**src/rtl/rr_mux_arbiter8.sv**
```systemverilog
// Round-robin arbiter sharing one 8:1 bit mux among eight requesters.
// Grants one owner for up to MAX_HOLD cycles, then rotates.
// Drives the registered select and grant, and the muxed data bit.
module rr_mux_arbiter8 #(
   parameter int unsigned NREQ     = 8,
   parameter int unsigned SEL_W    = $clog2(NREQ),
   parameter int unsigned MAX_HOLD = 4
) (
   input  logic             clk,
   input  logic             reset,
   input  logic [NREQ-1:0]  req,
   input  logic [NREQ-1:0]  data,
   output logic [NREQ-1:0]  gnt,
   output logic [SEL_W-1:0] sel,
   output logic             busy,
   output logic             y
);

   localparam int unsigned HC_W = (MAX_HOLD == 0) ? 1 : $clog2(MAX_HOLD + 1);

   typedef enum logic {
      IDLE,
      HOLD
   } state_t;

   state_t           state;
   logic [SEL_W-1:0] ptr;
   logic [HC_W-1:0]  hold_cnt;

   logic [NREQ-1:0]  cand;
   logic             found;
   logic [SEL_W-1:0] win;
   logic [SEL_W-1:0] idx;
   logic [SEL_W-1:0] ptr_nxt;
   logic             at_max;
   logic             take;
   logic             release_gnt;
   logic             renew;
   logic             bump;

   // Rotating search from ptr; the current owner is masked out so a rotation never reselects it.
   always_comb begin
      cand  = req & ~gnt;
      found = 1'b0;
      win   = '0;
      idx   = '0;
      for (int unsigned k = 0; k < NREQ; k++) begin
         idx = SEL_W'((32'(ptr) + 32'(k)) % NREQ);
         if (!found && cand[idx]) begin
            found = 1'b1;
            win   = idx;
         end
      end
      ptr_nxt = SEL_W'((32'(win) + 32'd1) % NREQ);
   end

   // Per-edge decision: new grant, release to idle, renew of a lone owner, or keep counting.
   always_comb begin
      take        = 1'b0;
      release_gnt = 1'b0;
      renew       = 1'b0;
      bump        = 1'b0;
      at_max      = (MAX_HOLD != 0) && (hold_cnt == HC_W'(MAX_HOLD));
      unique case (state)
         IDLE: take = found;
         HOLD: begin
            if (!req[sel]) begin
               take        = found;
               release_gnt = !found;
            end else if (at_max) begin
               take  = found;
               renew = !found;
            end else begin
               bump = 1'b1;
            end
         end
         default: take = 1'b0;
      endcase
   end

   // Arbiter state and registered grant/select.
   always_ff @(posedge clk) begin
      if (reset) begin
         state    <= IDLE;
         gnt      <= '0;
         sel      <= '0;
         busy     <= 1'b0;
         ptr      <= '0;
         hold_cnt <= '0;
      end else if (take) begin
         state    <= HOLD;
         gnt      <= NREQ'(1) << win;
         sel      <= win;
         busy     <= 1'b1;
         ptr      <= ptr_nxt;
         hold_cnt <= HC_W'(1);
      end else if (release_gnt) begin
         state <= IDLE;
         gnt   <= '0;
         busy  <= 1'b0;
      end else if (renew) begin
         hold_cnt <= HC_W'(1);
      end else if (bump && (hold_cnt != '1)) begin
         hold_cnt <= hold_cnt + HC_W'(1);
      end
   end

   // Shared 8:1 data mux, gated to zero while no grant is active.
   always_comb begin
      y = busy ? data[sel] : 1'b0;
   end

endmodule

```
**config.mk**
```make
export PLATFORM = asap7
export DESIGN_NAME = rr_mux_arbiter8
export DESIGN_NICKNAME = d
export VERILOG_FILES = /design/src/rtl/rr_mux_arbiter8.sv
export SDC_FILE = /design/constraint.sdc
export NUM_CORES = 1
export LEC_CHECK = 0
export CAP_MARGIN = 0
export CORE_ASPECT_RATIO = 1.4
export CORE_MARGIN = 0.75
export CORE_UTILIZATION = 45
export CORNER = TC
export CTS_BUF_LIST = BUFx8_ASAP7_75t_R
export DETAILED_ROUTE_END_ITERATION = 16
export DONT_BUFFER_PORTS = 1
export HOLD_SLACK_MARGIN = 8.0
export MAX_ROUTING_LAYER = M5
export PLACE_DENSITY = 0.64
export SLEW_MARGIN = 20
export SYNTH_ARGS = -nofsm -noshare
export SYNTH_HDL_FRONTEND = slang
export SYNTH_SLANG_ARGS = --single-unit
```
**constraint.sdc**
```tcl
# times in ps, capacitances in fF
create_clock -name clk -period 640 [get_ports clk]
set_input_delay 128 -clock clk [delete_from_list [all_inputs] [get_ports clk]]
set_output_delay 128 -clock clk [all_outputs]
set_load 3 [all_outputs]
```
**asap7_excerpts/config.mk**
```make
# From asap7/config.mk (excerpt)
# A value set with ?= is a default, which the design's own settings replace.
export DONT_USE_CELLS          = *x1p*_ASAP7* *xp*_ASAP7*
export DONT_USE_CELLS          += SDF* ICG*
export MIN_ROUTING_LAYER       ?= M2
export MIN_CLK_ROUTING_LAYER   ?= M4
export MAX_ROUTING_LAYER       ?= M7
```
**asap7_excerpts/tech.lef**
```lef
# From asap7/lef/asap7_tech_1x_201209.lef (excerpt)
LAYER M1
  TYPE ROUTING ;
  DIRECTION VERTICAL ;
  PITCH 0.036 ;
  WIDTH 0.018 ;
END M1
LAYER M2
  TYPE ROUTING ;
  DIRECTION HORIZONTAL ;
  WIDTH 0.018 ;
  PITCH 0.045 0.036 ;
END M2
LAYER M3
  TYPE ROUTING ;
  DIRECTION VERTICAL ;
  PITCH 0.036 ;
  WIDTH 0.018 ;
END M3
LAYER M4
  TYPE ROUTING ;
  DIRECTION HORIZONTAL ;
  PITCH 0.048 ;
  WIDTH 0.024 ;
END M4
LAYER M5
  TYPE ROUTING ;
  DIRECTION VERTICAL ;
  PITCH 0.048 ;
  WIDTH 0.024 ;
END M5
LAYER M6
  TYPE ROUTING ;
  DIRECTION HORIZONTAL ;
  PITCH 0.064 ;
  WIDTH 0.032 ;
END M6
LAYER M7
  TYPE ROUTING ;
  DIRECTION VERTICAL ;
  PITCH 0.064 ;
  WIDTH 0.032 ;
  TYPE ROUTING ;
  DIRECTION VERTICAL ;
END M7
# From asap7/lef/asap7sc7p5t_28_R_1x_220121a.lef (excerpt)
SITE asap7sc7p5t
  CLASS CORE ;
  SIZE 0.054 BY 0.270 ;
END asap7sc7p5t
```
**asap7_excerpts/setRC.tcl**
```tcl
# From asap7/setRC.tcl (excerpt)
# kohm/um and fF/um, for estimates until the routed wires are extracted.
set_layer_rc -layer M2 -resistance 4.62311E-02 -capacitance 1.84542E-01
set_layer_rc -layer M3 -resistance 3.63251E-02 -capacitance 1.53955E-01
set_layer_rc -layer M4 -resistance 2.03083E-02 -capacitance 1.89434E-01
set_layer_rc -layer M5 -resistance 1.93005E-02 -capacitance 1.71593E-01
set_layer_rc -layer M6 -resistance 1.18619E-02 -capacitance 1.76146E-01
set_layer_rc -layer M7 -resistance 1.25311E-02 -capacitance 1.47030E-01
set_wire_rc -signal -resistance 3.23151E-02 -capacitance 1.73323E-01
set_wire_rc -clock -resistance 5.13971E-02 -capacitance 1.44549E-01
```
**asap7_excerpts/cells.lib**
```liberty
/* Excerpt of the cell library that the flow read, with its values unchanged. Cells: for some kinds
   of gate, the type with the most total area after synthesis of run 1. Some cells of the worst
   setup path after layout of run 1 are included. Some of that path's arcs have their delay table,
   in full. Further tables are examples, with their first few index points only. All files have the
   units and conditions of the first. Everything else is left out. */
/* asap7/lib/NLDM/asap7sc7p5t_AO_RVT_TT_nldm_211120.lib.gz */
library (asap7sc7p5t_AO_RVT_TT_nldm_211120) {
  delay_model : table_lookup;
  capacitive_load_unit (1,ff);
  leakage_power_unit : "1pW";
  time_unit : "1ps";
  voltage_unit : "1V";
  nom_temperature : 25;
  nom_voltage : 0.7;
  operating_conditions (PVT_0P7V_25C) {
    process : 1;
    temperature : 25;
    voltage : 0.7;
  }
  lu_table_template (delay_template_7x7_x1) {
    variable_1 : input_net_transition;
    variable_2 : total_output_net_capacitance;
  }
  cell (AOI21x1_ASAP7_75t_R) {
    area : 0.11664;
    pin (Y) {
      direction : output;
      function : "(!A1 * !B) + (!A2 * !B)";
      max_capacitance : 23.04;
      timing () {
        related_pin : "A2";
        timing_sense : negative_unate;
        timing_type : combinational;
        cell_rise (delay_template_7x7_x1) {
          index_1 ("5, 10, 20, 40, 80, 160, 320");
          index_2 ("0.36, 0.72, 1.44, 2.88, 5.76, 11.52, 23.04");
          values ( \
            "8.81627, 10.2534, 13.0825, 18.6841, 29.846, 52.1161, 96.6249", \
            "10.205, 11.6247, 14.4887, 20.0967, 31.2791, 53.5571, 98.0454", \
            "12.4691, 14.1163, 17.1697, 22.8172, 33.9947, 56.2696, 100.784", \
            "15.6743, 17.6764, 21.3561, 27.8388, 39.3208, 61.6117, 106.311", \
            "20.0445, 22.7222, 27.3163, 35.4464, 48.9634, 72.4076, 117.14", \
            "26.1347, 29.6034, 35.6474, 46.218, 63.007, 91.2883, 138.723", \
            "35.3782, 39.8761, 47.9934, 61.3944, 83.2175, 118.549, 175.997" \
          );
        }
      }
    }
    pin (A1) {
      direction : input;
      capacitance : 1.11252;
    }
    pin (A2) {
      direction : input;
      capacitance : 0.963289;
    }
    pin (B) {
      direction : input;
      capacitance : 1.13437;
    }
  }
}
/* asap7/lib/NLDM/asap7sc7p5t_OA_RVT_TT_nldm_211120.lib.gz */
library (asap7sc7p5t_OA_RVT_TT_nldm_211120) {
  power_lut_template (power_template_7x7_x1) {
    variable_1 : input_transition_time;
    variable_2 : total_output_net_capacitance;
  }
  cell (OA211x2_ASAP7_75t_R) {
    area : 0.11664;
    leakage_power () {
      value : 158.446;
    }
    pin (Y) {
      direction : output;
      function : "(A1 * B * C) + (A2 * B * C)";
      max_capacitance : 92.16;
      internal_power () {
        related_pin : "C";
        when : "(!A1 * A2 * B)";
        rise_power (power_template_7x7_x1) {
          index_1 ("5, 10");
          index_2 ("1.44, 2.88");
          values ( \
            "0.182451, 0.188444", \
            "0.18054, 0.186668" \
          );
        }
      }
    }
    pin (A1) {
      direction : input;
      capacitance : 0.488092;
    }
    pin (A2) {
      direction : input;
      capacitance : 0.516908;
    }
    pin (B) {
      direction : input;
      capacitance : 0.393812;
    }
    pin (C) {
      direction : input;
      capacitance : 0.404454;
    }
  }
}
/* asap7/lib/NLDM/asap7sc7p5t_SEQ_RVT_TT_nldm_220123.lib */
library (asap7sc7p5t_SEQ_RVT_TT_nldm_220123) {
  power_lut_template (passive_power_template_7x1) {
    variable_1 : input_transition_time;
  }
  cell (DFFHQNx1_ASAP7_75t_R) {
    area : 0.2916;
    leakage_power () {
      value : 229.737;
    }
    pin (QN) {
      direction : output;
      function : "IQN";
      max_capacitance : 46.08;
    }
    pin (CLK) {
      direction : input;
      capacitance : 0.474736;
      internal_power () {
        when : "(!D * !QN)";
        fall_power (passive_power_template_7x1) {
          index_1 ("5, 10, 20");
          values ( \
            "0.573837, 0.570405, 0.564506" \
          );
        }
      }
    }
    pin (D) {
      direction : input;
      capacitance : 0.558822;
    }
    ff (IQN,IQNN) {
      clocked_on : "CLK";
      next_state : "!D";
    }
  }
}
/* asap7/lib/NLDM/asap7sc7p5t_SIMPLE_RVT_TT_nldm_211120.lib.gz */
library (asap7sc7p5t_SIMPLE_RVT_TT_nldm_211120) {
  lu_table_template (delay_template_7x7_x1) {
    variable_1 : input_net_transition;
    variable_2 : total_output_net_capacitance;
  }
  cell (AND2x2_ASAP7_75t_R) {
    area : 0.08748;
    leakage_power () {
      value : 149.786;
    }
    pin (Y) {
      direction : output;
      function : "(A * B)";
      max_capacitance : 92.16;
    }
    pin (A) {
      direction : input;
      capacitance : 0.483326;
    }
    pin (B) {
      direction : input;
      capacitance : 0.526322;
    }
  }
  cell (OR2x2_ASAP7_75t_R) {
    area : 0.08748;
    pin (Y) {
      direction : output;
      function : "(A) + (B)";
      max_capacitance : 92.16;
      timing () {
        related_pin : "B";
        timing_sense : positive_unate;
        timing_type : combinational;
        cell_fall (delay_template_7x7_x1) {
          index_1 ("5, 10, 20, 40, 80, 160, 320");
          index_2 ("1.44, 2.88, 5.76, 11.52, 23.04, 46.08, 92.16");
          values ( \
            "22.7402, 26.1801, 31.8515, 41.8772, 60.9155, 98.477, 173.418", \
            "24.0987, 27.5225, 33.2169, 43.2571, 62.3079, 99.8879, 174.817", \
            "27.3217, 30.7461, 36.4453, 46.491, 65.5452, 103.114, 178.033", \
            "33.2661, 36.7419, 42.4701, 52.54, 71.5134, 109.112, 184.046", \
            "41.655, 45.286, 51.1951, 61.4608, 80.6826, 118.15, 193.069", \
            "53.1033, 57.0376, 63.2255, 73.6393, 92.5639, 130.781, 205.428", \
            "68.0405, 72.4828, 79.3239, 90.0236, 109.318, 146.76, 221.716" \
          );
        }
      }
    }
    pin (A) {
      direction : input;
      capacitance : 0.506717;
    }
    pin (B) {
      direction : input;
      capacitance : 0.520764;
    }
  }
}
```
# ---- Cells and area after synthesis of run 1, for the excerpt's cell types
# lib_cell n area_um2
set synth_cells_by_type {}
lappend synth_cells_by_type {DFFHQNx1 18 5.249}
lappend synth_cells_by_type {OA211x2 23 2.683}
lappend synth_cells_by_type {AND2x2 20 1.750}
lappend synth_cells_by_type {AOI21x1 11 1.283}
lappend synth_cells_by_type {OR2x2 10 0.875}
lappend synth_cells_by_type {{other types (31)} 188 19.391}
lappend synth_cells_by_type {{all cells} 270 31.230}

# ---- Cell delays on the worst setup path of the routed design of run 1
# With extracted wires. A load is pins plus wire; the timer also models wire resistance, so a delay can differ from the table's value at that load.
dict set report layout_launch {
  kind {reg-to-reg}
  launch_clock_arrival_ps 44.6
}
# lib_cell arc edges input_wire_delay_ps input_slew_ps fanout load_cap_fF arc_delay_ps out_arrival_ps
set layout_path_arcs {}
lappend layout_path_arcs {DFFHQNx1 CLK->QN rise->fall 0.0 15.4 15 13.22 100.4 145.0}
lappend layout_path_arcs {BUFx3 A->Y fall->fall 1.3 105.8 18 14.70 57.4 203.7}
lappend layout_path_arcs {AND3x1 B->Y fall->fall 1.0 41.4 2 2.26 30.6 235.4}
lappend layout_path_arcs {AO21x1 B->Y fall->fall 0.2 19.8 3 2.49 31.3 266.9}
lappend layout_path_arcs {AO21x1 A2->Y fall->fall 0.2 22.9 1 1.19 26.0 293.1}
lappend layout_path_arcs {OAI21x1 A2->Y fall->rise 0.1 13.6 8 7.41 38.4 331.6}
lappend layout_path_arcs {NAND3x1 A->Y rise->fall 0.9 73.7 4 4.35 33.9 366.4}
lappend layout_path_arcs {OR3x1 A->Y fall->fall 0.6 46.7 5 4.76 52.4 419.4}
lappend layout_path_arcs {AND2x2 A->Y fall->fall 0.9 41.4 7 5.69 40.6 460.8}
lappend layout_path_arcs {AO21x1 B->Y fall->fall 0.5 25.2 8 7.41 48.5 509.8}
lappend layout_path_arcs {OR2x2 B->Y fall->fall 1.3 57.3 1 1.08 36.0 547.1}
lappend layout_path_arcs {AOI21x1 A2->Y fall->rise 0.1 11.3 1 0.62 11.5 558.7}
dict set report layout_path_end {
  t_arrival_ps 558.7
  required_time_ps 672.6
  setup_slack_ps 113.8
}

==> results of run 1 <==
==> per-layer routing <==
| layer | vias up | track usage | wire [µm] |
|---|---|---|---|
| M6 | 0 | - | 0 |
| M1 | 964 | - | - |
| M2 | 1301 | 0.1810 | 248 |
| M3 | 92 | 0.2218 | 400 |
| M4 | 15 | 0.01604 | 35 |
| M5 | 0 | 0.01799 | 14 |
| M7 | - | - | 0 |
==> synthesized netlist by cell type <==
cell	n
AOI21x1	11
XNOR2x2	3
OR4x1	4
MAJx2	1
INVx2	2
AO211x2	3
AND2x2	20
NAND3x1	6
XNOR2x1	3
AOI211x1	3
OA31x2	2
INVx1	22
OR2x2	10
AO31x2	3
BUFx6f	3
XOR2x2	1
BUFx3	2
AND3x1	11
AO32x1	2
DFFHQNx1	18
NOR2x1	14
OAI22x1	1
BUFx2	6
AO21x2	1
OR5x1	1
AO21x1	13
AOI22x1	1
AO22x1	1
NAND2x1	20
OA211x2	23
OR3x1	20
AND4x1	9
OA21x2	15
AND2x4	1
OAI21x1	7
NOR3x1	7
==> sequential cells by signal (all words and copies together), names as in the netlist <==
signal    count
ptr           3
state         1
sel           3
gnt           8
hold_cnt      3
==> worst reg2reg max path, delay by kind of cell, from the launching register on <==
kind,cells,stage delay (ps)
simple gates,5,198
buf+inv,1,59
compound gates,5,157
flops,1,100
==> how the worst min path moves through the flow <==
stage / startpoint / endpoint / slack (ps) / depth (start not counted)
floorplan: hold_cnt[0] / hold_cnt[0] / 67 / 1
global placement: hold_cnt[0] / hold_cnt[0] / 69 / 1
detailed placement: hold_cnt[0] / hold_cnt[0] / 71 / 1
CTS: hold_cnt[0] / hold_cnt[0] / 71 / 1
global route: reset / ptr[0] / 75 / 1
finish: hold_cnt[0] / hold_cnt[0] / 71 / 1
==> metrics by stage <==
step,instances,worst slack (ps),util,hold WS (ps)
after CTS,338,122.2,0.4872,71.14
after detailed placement,334,117.7,0.4769,70.68
after global placement,334,119.1,0.4769,68.73
final,338,113.8,0.4872,70.81
after global routing,338,101.6,0.4872,74.68
after floorplan,270,180.7,-,67.13
==> logic make-up (layout without fill, tap and decap cells) <==
family	after synthesis	in the layout	share of synthesized area
AOI/OAI and AO/OA	86	86	0.3385
xor gates and xnor gates	7	7	0.03735
adders and majority gates	1	1	0.004202
buffers and inverters	35	31	0.06816
DFF	18	18	0.1681
and+or+nand+nor	123	123	0.3838
==> final cells by class <==
cell class | instances | area share
Inverter | 24 | 0.03246
Sequential cell | 18 | 0.1579
Multi-Input combinational cell | 217 | 0.7175
Tap cell | 72 | 0.06316
Timing Repair Buffer | 3 | 0.007895
Clock buffer | 4 | 0.02105
==> run summary, run 1 <==
worst-path cell chain: BUFx3 > AND3x1 > AO21x1 > AO21x1 > OAI21x1 > NAND3x1 > OR3x1 > AND2x2 > AO21x1 > OR2x2 > AOI21x1
largest net degree at the start of global routing: 19
worst hold path type: reg2reg
Max-slew headroom: 0.6004
core area: 68.23 µm²
Die Wd: 8.540 µm
most frequent cells in the layout: 23 x OA211x2, 22 x INVx1, 20 x NAND2x1, 20 x OR3x1, 20 x AND2x2
Max Cap Viol: 0
fin crit period: 526.2 ps
post-CTS resize count: 0
routability cong.: 0.5826
yosys warns: 1
final instance area: 33.24 µm²
fraction of layout cells with a size suffix above 1: 0.3459
Worst EP arrival: 559 ps
synthesized flop and latch total: 18
Starting Density: 0.4577
Least-Margin Pin Slew: 127.9 ps
first-pass GRT wire length: 1.093 mm
final setup TNS: 0 ps
Unique masters post-synth: 36
Startpoint Class: register
nets: 285
CP delay by family, top: simple AND/OR/NAND/NOR gates
Buf+Inv Stages, Crit Path: 1
htree depth: 1
Slowest cell on crit path: DFFHQNx1
die area: 96.98 µm²
CTS clock-pin slew for the worst setup and hold paths: 15 ps
Synth area leader: DFFHQNx1
hpwl dp: 582.3 µm
Layout area overhead: 6.444%
Final Max Tran Viols: 0
RSZ-0062 raised after global routing: false
Setup crit start: ptr[0]
Setup Fix Bufs, Post-CTS: 0
Post-CTS Hold Buffers: 0
filler instances: 373
flip-flop and latch area: 5.249 µm²
CP peak stage delay: 100 ps
gr usage total: 0.1199
clock sinks: 18
num rows: 36
number of remaining DRC errors: 0
fmax: 1.901 GHz
# IOs: 31
DRT Wirelength: 698 µm
via count: 2372
R2R Setup Slk: 114 ps
diode count: 0
Post-Syn Instances: 270
CTS tree: done
vias per cell: 7.018
largest cells by area after synthesis: DFFHQNx1 17%, OA211x2 8.6%, AND2x2 5.6%
Setup CP Type: reg2reg
Post-Syn Nets: 288
CP most frequent cell: AO21x1
Yosys top cell area share: 0.1681
setup violators final: 0
register area share after synthesis: 0.1681
total stage count of the critical path: 11
Die Ht: 11.36 µm
Num CTS Buffers: 3
clock latency at the later pin of the worst-skew pair: 45 ps
Longest Clk Path Bufs: 2
Routed Antenna Nets: 0
final hold violation count: 0
syn_area_per_cell: 0.1157 µm²
number of detailed-route iterations in the first pass: 2
Worst Skew: 1.920 ps
Starting DRT DRC Count: 69
CTS Root Cell: BUFx8
area taken by multi-input logic gates: 23.85 µm²
grt ovf: 0
period utilization: 0.8221
worst path required time: 673 ps
routed len/inst: 2.065 µm
most common cell after layout, fill and taps aside: OA211x2
number of port buffers: 0
worst reg-to-reg path cell count: 11
worst flop-to-flop path endpoint: gnt[4]
synthesized area: 31.23 µm²
Worst R2R Start: ptr[0]
Post-DP Area: 32.54 µm²
Critical Path End: gnt[4]
status: completed
vias in the first global route: 2219
Crit. End Element: register
CP Max Fanout: 18
Power of run 1 is not shown: default switching activity piles up to over one toggle a cycle in this logic, so the estimate is an artifact.
==> run 2: changes to the inputs <==
clock period = 538 ps   (was 640 ps; I/O delays follow)
==> run 2 against run 1 <==
Register-to-register slack lost 54 ps. Sequential share of layout area is essentially flat. Maximum frequency grew 10%. Critical path depth shrank 1. Via count grew 1.3%. Global-route usage grew 0.10 points. Cell area grew 0.26%. Utilization grew 0.13 points. Largest cell class unchanged. Hold slack lost 16 ps. Critical endpoint is now ptr[2].
==> run summary, run 2 (synthesis gave the netlist of run 1 again) <==
flip-flop and latch area: 5.249 µm² (unchanged)
nets: 286 (was 285)
CTS Root Cell: BUFx8 (unchanged)
Layout area overhead: 6.724% (was 6.444%)
routability cong.: 0.5975 (was 0.5826)
Max-slew headroom: 0.6853 (was 0.6004)
number of detailed-route iterations in the first pass: 4 (was 2)
Setup Fix Bufs, Post-CTS: 0 (unchanged)
worst path required time: 578 ps (was 673 ps)
post-CTS resize count: 0 (unchanged)
vias per cell: 7.088 (was 7.018)
fraction of layout cells with a size suffix above 1: 0.3483 (was 0.3459)
num rows: 36 (unchanged)
Hold Startpoint: reset (was hold_cnt[0])
number of port buffers: 0 (unchanged)
Startpoint Class: register (unchanged)
Num CTS Buffers: 3 (unchanged)
Post-CTS Hold Buffers: 0 (unchanged)
# IOs: 31 (unchanged)
DRT Wirelength: 707 µm (was 698 µm)
Starting Density: 0.4577 (unchanged)
final setup TNS: 0 ps (unchanged)
clock latency at the later pin of the worst-skew pair: 45 ps (about the same)
diode count: 0 (unchanged)
worst flop-to-flop path endpoint: ptr[2] (was gnt[4])
Biggest register: gnt (unchanged)
number of remaining DRC errors: 0 (unchanged)
status: completed (unchanged)
Least-Margin Pin Slew: 100.7 ps (was 127.9 ps)
RSZ-0062 raised after global routing: false (unchanged)
filler instances: 381 (was 373)
period utilization: 0.8891 (was 0.8221)
vias in the first global route: 2268 (was 2219)
via count: 2403 (was 2372)
most frequent cells in the layout: 23 x OA211x2, 22 x INVx1, 20 x NAND2x1, 20 x OR3x1, 20 x AND2x2 (unchanged)
worst reg-to-reg path cell count: 10 (was 11)
largest net degree at the start of global routing: 20 (was 19)
fmax: 2.091 GHz (was 1.901 GHz)
core area: 68.23 µm² (unchanged)
Crit. End Element: register (unchanged)
Routed Antenna Nets: 0 (unchanged)
worst hold stages: 1 (unchanged)
worst hold path type: in2reg (was reg2reg)
first-pass GRT wire length: 1.095 mm (was 1.093 mm)
CTS tree: done (unchanged)
Final Max Tran Viols: 0 (unchanged)
clock sinks: 18 (unchanged)
area taken by multi-input logic gates: 23.85 µm² (unchanged)
gr usage total: 0.1210 (was 0.1199)
WHS Endpoint: gnt[4] (was hold_cnt[0])
Worst EP arrival: 519 ps (was 559 ps)
htree depth: 1 (unchanged)
routed len/inst: 2.086 µm (was 2.065 µm)
CTS clock-pin slew for the worst setup and hold paths: 15 ps (about the same)
grt ovf: 0 (unchanged)
Longest Clk Path Bufs: 2 (unchanged)
setup violators final: 0 (unchanged)
hpwl dp: 579.6 µm (was 582.3 µm)
max reg flops: 8 (unchanged)
die area: 96.98 µm² (unchanged)
CP Max Fanout: 10 (was 18)
Max Cap Viol: 0 (unchanged)
Die Ht: 11.36 µm (unchanged)
Worst R2R Start: ptr[1] (was ptr[0])
fin crit period: 478.3 ps (was 526.2 ps)
Worst Skew: 2.195 ps (was 1.920 ps)
Die Wd: 8.540 µm (unchanged)
most common cell after layout, fill and taps aside: OA211x2 (unchanged)
R2R Setup Slk: 60 ps (was 114 ps)
Starting DRT DRC Count: 41 (was 69)
Setup CP Type: reg2reg (unchanged)
final hold violation count: 0 (unchanged)
run 2: cell type report:
| class | count | area share |
|---|---|---|
| Clock buffer | 4 | 0.02100 |
| Multi-Input combinational cell | 217 | 0.7157 |
| Timing Repair Buffer | 4 | 0.01050 |
| Inverter | 24 | 0.03237 |
| Tap cell | 72 | 0.06299 |
| Sequential cell | 18 | 0.1575 |
run 2: worst max-delay path by stage:
stage                        end  slack (ps)  cells past startpoint   start
after detailed placement  gnt[4]          65                     10  ptr[1]
final                     ptr[2]          60                     10  ptr[1]
after global routing      ptr[2]          45                     10  ptr[1]
after floorplan           gnt[1]          99                     11  req[0]
after global placement    gnt[4]          65                     10  ptr[1]
after CTS                 ptr[2]          63                     10  ptr[1]
run 2: critical path, stage by stage, from the launching register on:
cell and delay (ps):
DFFHQNx1 87, NAND2x1 39, XNOR2x2 43, OA211x2 41, OR3x1 37, AND3x1 24, AO32x1 41, OA211x2 39
OR3x1 51, AO32x1 42, OA21x2 25
run 2: layer usage:
metal,up-vias,part of all wire,routed length (µm),global-route usage
M2,1334,0.35,250,0.1770
M7,-,0,0,-
M1,964,-,-,-
M4,18,0.042,30,0.01381
M6,0,0,0,-
M5,0,0.021,15,0.01664
M3,87,0.58,412,0.2311
run 2: stage by stage:
step	std cells	cell area [µm²]	worst slack (ps)	utilization	hold slack (ps)
detailed placement	335	32.63	65.03	0.4782	71.22
floorplan	270	31.23	99.06	-	67.13
global route	339	33.33	45.08	0.4885	55.10
CTS	339	33.33	62.81	0.4885	55.38
global placement	335	32.63	65.29	0.4782	70.52
finish	339	33.33	59.66	0.4885	54.49
Power of run 2 is left out for the same reason.
==> run 3: changes to the inputs <==
CORE_MARGIN = 2   (was 0.75)
CORE_UTILIZATION = 53   (was 45)
PLACE_DENSITY = not set   (was 0.64)
PLACE_DENSITY_LB_ADDON = 0.25   (was not set)
==> run 3 against run 2 <==
Sequential share of layout area shrank 0.069 points. Die area grew 41%. Critical path depth grew 1. First-iteration DRC count shrank 37%. Clock skew shrank 0.28 ps. Critical path type unchanged.
==> run summary, run 3 (synthesis gave the netlist of run 1 again) <==
most common cell after layout, fill and taps aside: OA211x2 (unchanged)
Worst EP arrival: 541 ps (was 519 ps)
CTS clock-pin slew for the worst setup and hold paths: 14 ps (was 15 ps)
Max Cap Viol: 0 (unchanged)
final setup TNS: 0 ps (unchanged)
nets: 289 (was 286)
diode count: 0 (unchanged)
dpl ws: 45.42 ps (was 65.03 ps)
Crit. End Element: register (unchanged)
hpwl dp: 614.1 µm (was 579.6 µm)
Setup WS post-layout: 37.83 ps (was 59.66 ps)
Setup Fix Bufs, Post-CTS: 0 (unchanged)
final hold violation count: 0 (unchanged)
num rows: 33 (was 36)
period utilization: 0.9297 (was 0.8891)
via count: 2483 (was 2403)
status: completed (unchanged)
setup violators final: 0 (unchanged)
number of port buffers: 0 (unchanged)
CTS tree: done (unchanged)
CP Max Fanout: 13 (was 10)
post-CTS resize count: 0 (unchanged)
Die Ht: 13.08 µm (was 11.36 µm)
most frequent cells in the layout: 23 x OA211x2, 22 x INVx1, 20 x NAND2x1, 20 x OR3x1, 20 x AND2x2 (unchanged)
gr usage total: 0.08375 (was 0.1210)
hold_ws: 56.48 ps (was 54.49 ps)
CTS Root Cell: BUFx8 (unchanged)
WL M2: 229 µm (was 250 µm)
final instance area: 33.48 µm² (was 33.33 µm²)
Num CTS Buffers: 3 (unchanged)
Layout area overhead: 7.191% (was 6.724%)
worst path required time: 579 ps (was 578 ps)
Post-CTS Hold Buffers: 0 (unchanged)
Least-Margin Pin Slew: 107.3 ps (was 100.7 ps)
DR WL M3: 401 µm (was 412 µm)
RSZ-0062 raised after global routing: false (unchanged)
htree depth: 1 (unchanged)
max reg flops: 8 (unchanged)
# IOs: 31 (unchanged)
Starting DRT DRC Count: 26 (was 41)
grt ovf: 0 (unchanged)
first-pass GRT wire length: 1.132 mm (was 1.095 mm)
clock sinks: 18 (unchanged)
Die Wd: 10.49 µm (was 8.540 µm)
Startpoint Class: register (unchanged)
vias in the first global route: 2337 (was 2268)
routed len/inst: 2.173 µm (was 2.086 µm)
Starting Density: 0.5454 (was 0.4577)
number of detailed-route iterations in the first pass: 3 (was 4)
fin crit period: 500.2 ps (was 478.3 ps)
die area: 137.2 µm² (was 96.98 µm²)
Final Max Tran Viols: 0 (unchanged)
Worst Skew: 1.915 ps (was 2.195 ps)
fraction of layout cells with a size suffix above 1: 0.3556 (was 0.3483)
largest net degree at the start of global routing: 15 (was 20)
vias per cell: 7.390 (was 7.088)
M4 Routed Length: 72 µm (was 30 µm)
routability cong.: 0.6148 (was 0.5975)
number of remaining DRC errors: 0 (unchanged)
Longest Clk Path Bufs: 2 (unchanged)
core area: 57.26 µm² (was 68.23 µm²)
DRT Wirelength: 730 µm (was 707 µm)
Post-DP Area: 32.78 µm² (was 32.63 µm²)
clock latency at the later pin of the worst-skew pair: 45 ps (about the same)
Max-slew headroom: 0.6648 (was 0.6853)
Biggest register: gnt (unchanged)
Setup CP Type: reg2reg (unchanged)
worst hold path type: in2reg (unchanged)
fmax: 1.999 GHz (was 2.091 GHz)
Routed Antenna Nets: 0 (unchanged)
## run 3: cell types whose count changed in the layout (fill, tap and decap cells not counted), sizes merged
cell	delta
BUF	+3
## run 3: critical path, cell delays in order (launching register included)
cell,delay (ps)
DFFHQNx1,96
BUFx6f,41
AND4x1,33
AO31x2,31
AO211x2,30
OAI21x1,31
AND2x2,34
AO32x1,37
OA211x2,39
OR3x1,52
AO32x1,43
OA21x2,26
## run 3: through the flow
step / cells / util
after global placement: 332 / 0.5724
after floorplan: 270 / -
after detailed placement: 332 / 0.5724
after global routing: 336 / 0.5847
after CTS: 336 / 0.5847
final: 336 / 0.5847
## run 3: final timing paths
kind,from,endpoint,slack (ps),cells past startpoint
max reg2reg,ptr[0],ptr[2],38,11
max,ptr[0],ptr[2],38,11
min reg2reg,hold_cnt[0],hold_cnt[0],71,1
min,reset,ptr[0],56,1
## run 3: final cells by class
class                           instances  area (µm²)
Tap cell                               66       1.925
Inverter                               24       1.079
Sequential cell                        18       5.249
Timing Repair Buffer                    7      0.6707
Fill cell                             319       23.78
Clock buffer                            4      0.6998
Multi-Input combinational cell        217       23.85
## run 3: metal layers
metal | track usage | part of all wire | vias to the layer above
M7 | - | 0 | -
M3 | 0.1564 | 0.55 | 174
M2 | 0.1116 | 0.31 | 1317
M5 | 0.01617 | 0.037 | 0
M6 | - | 0 | 0
M1 | - | - | 971
M4 | 0.02306 | 0.099 | 21
Power of run 3 is left out for the same reason.
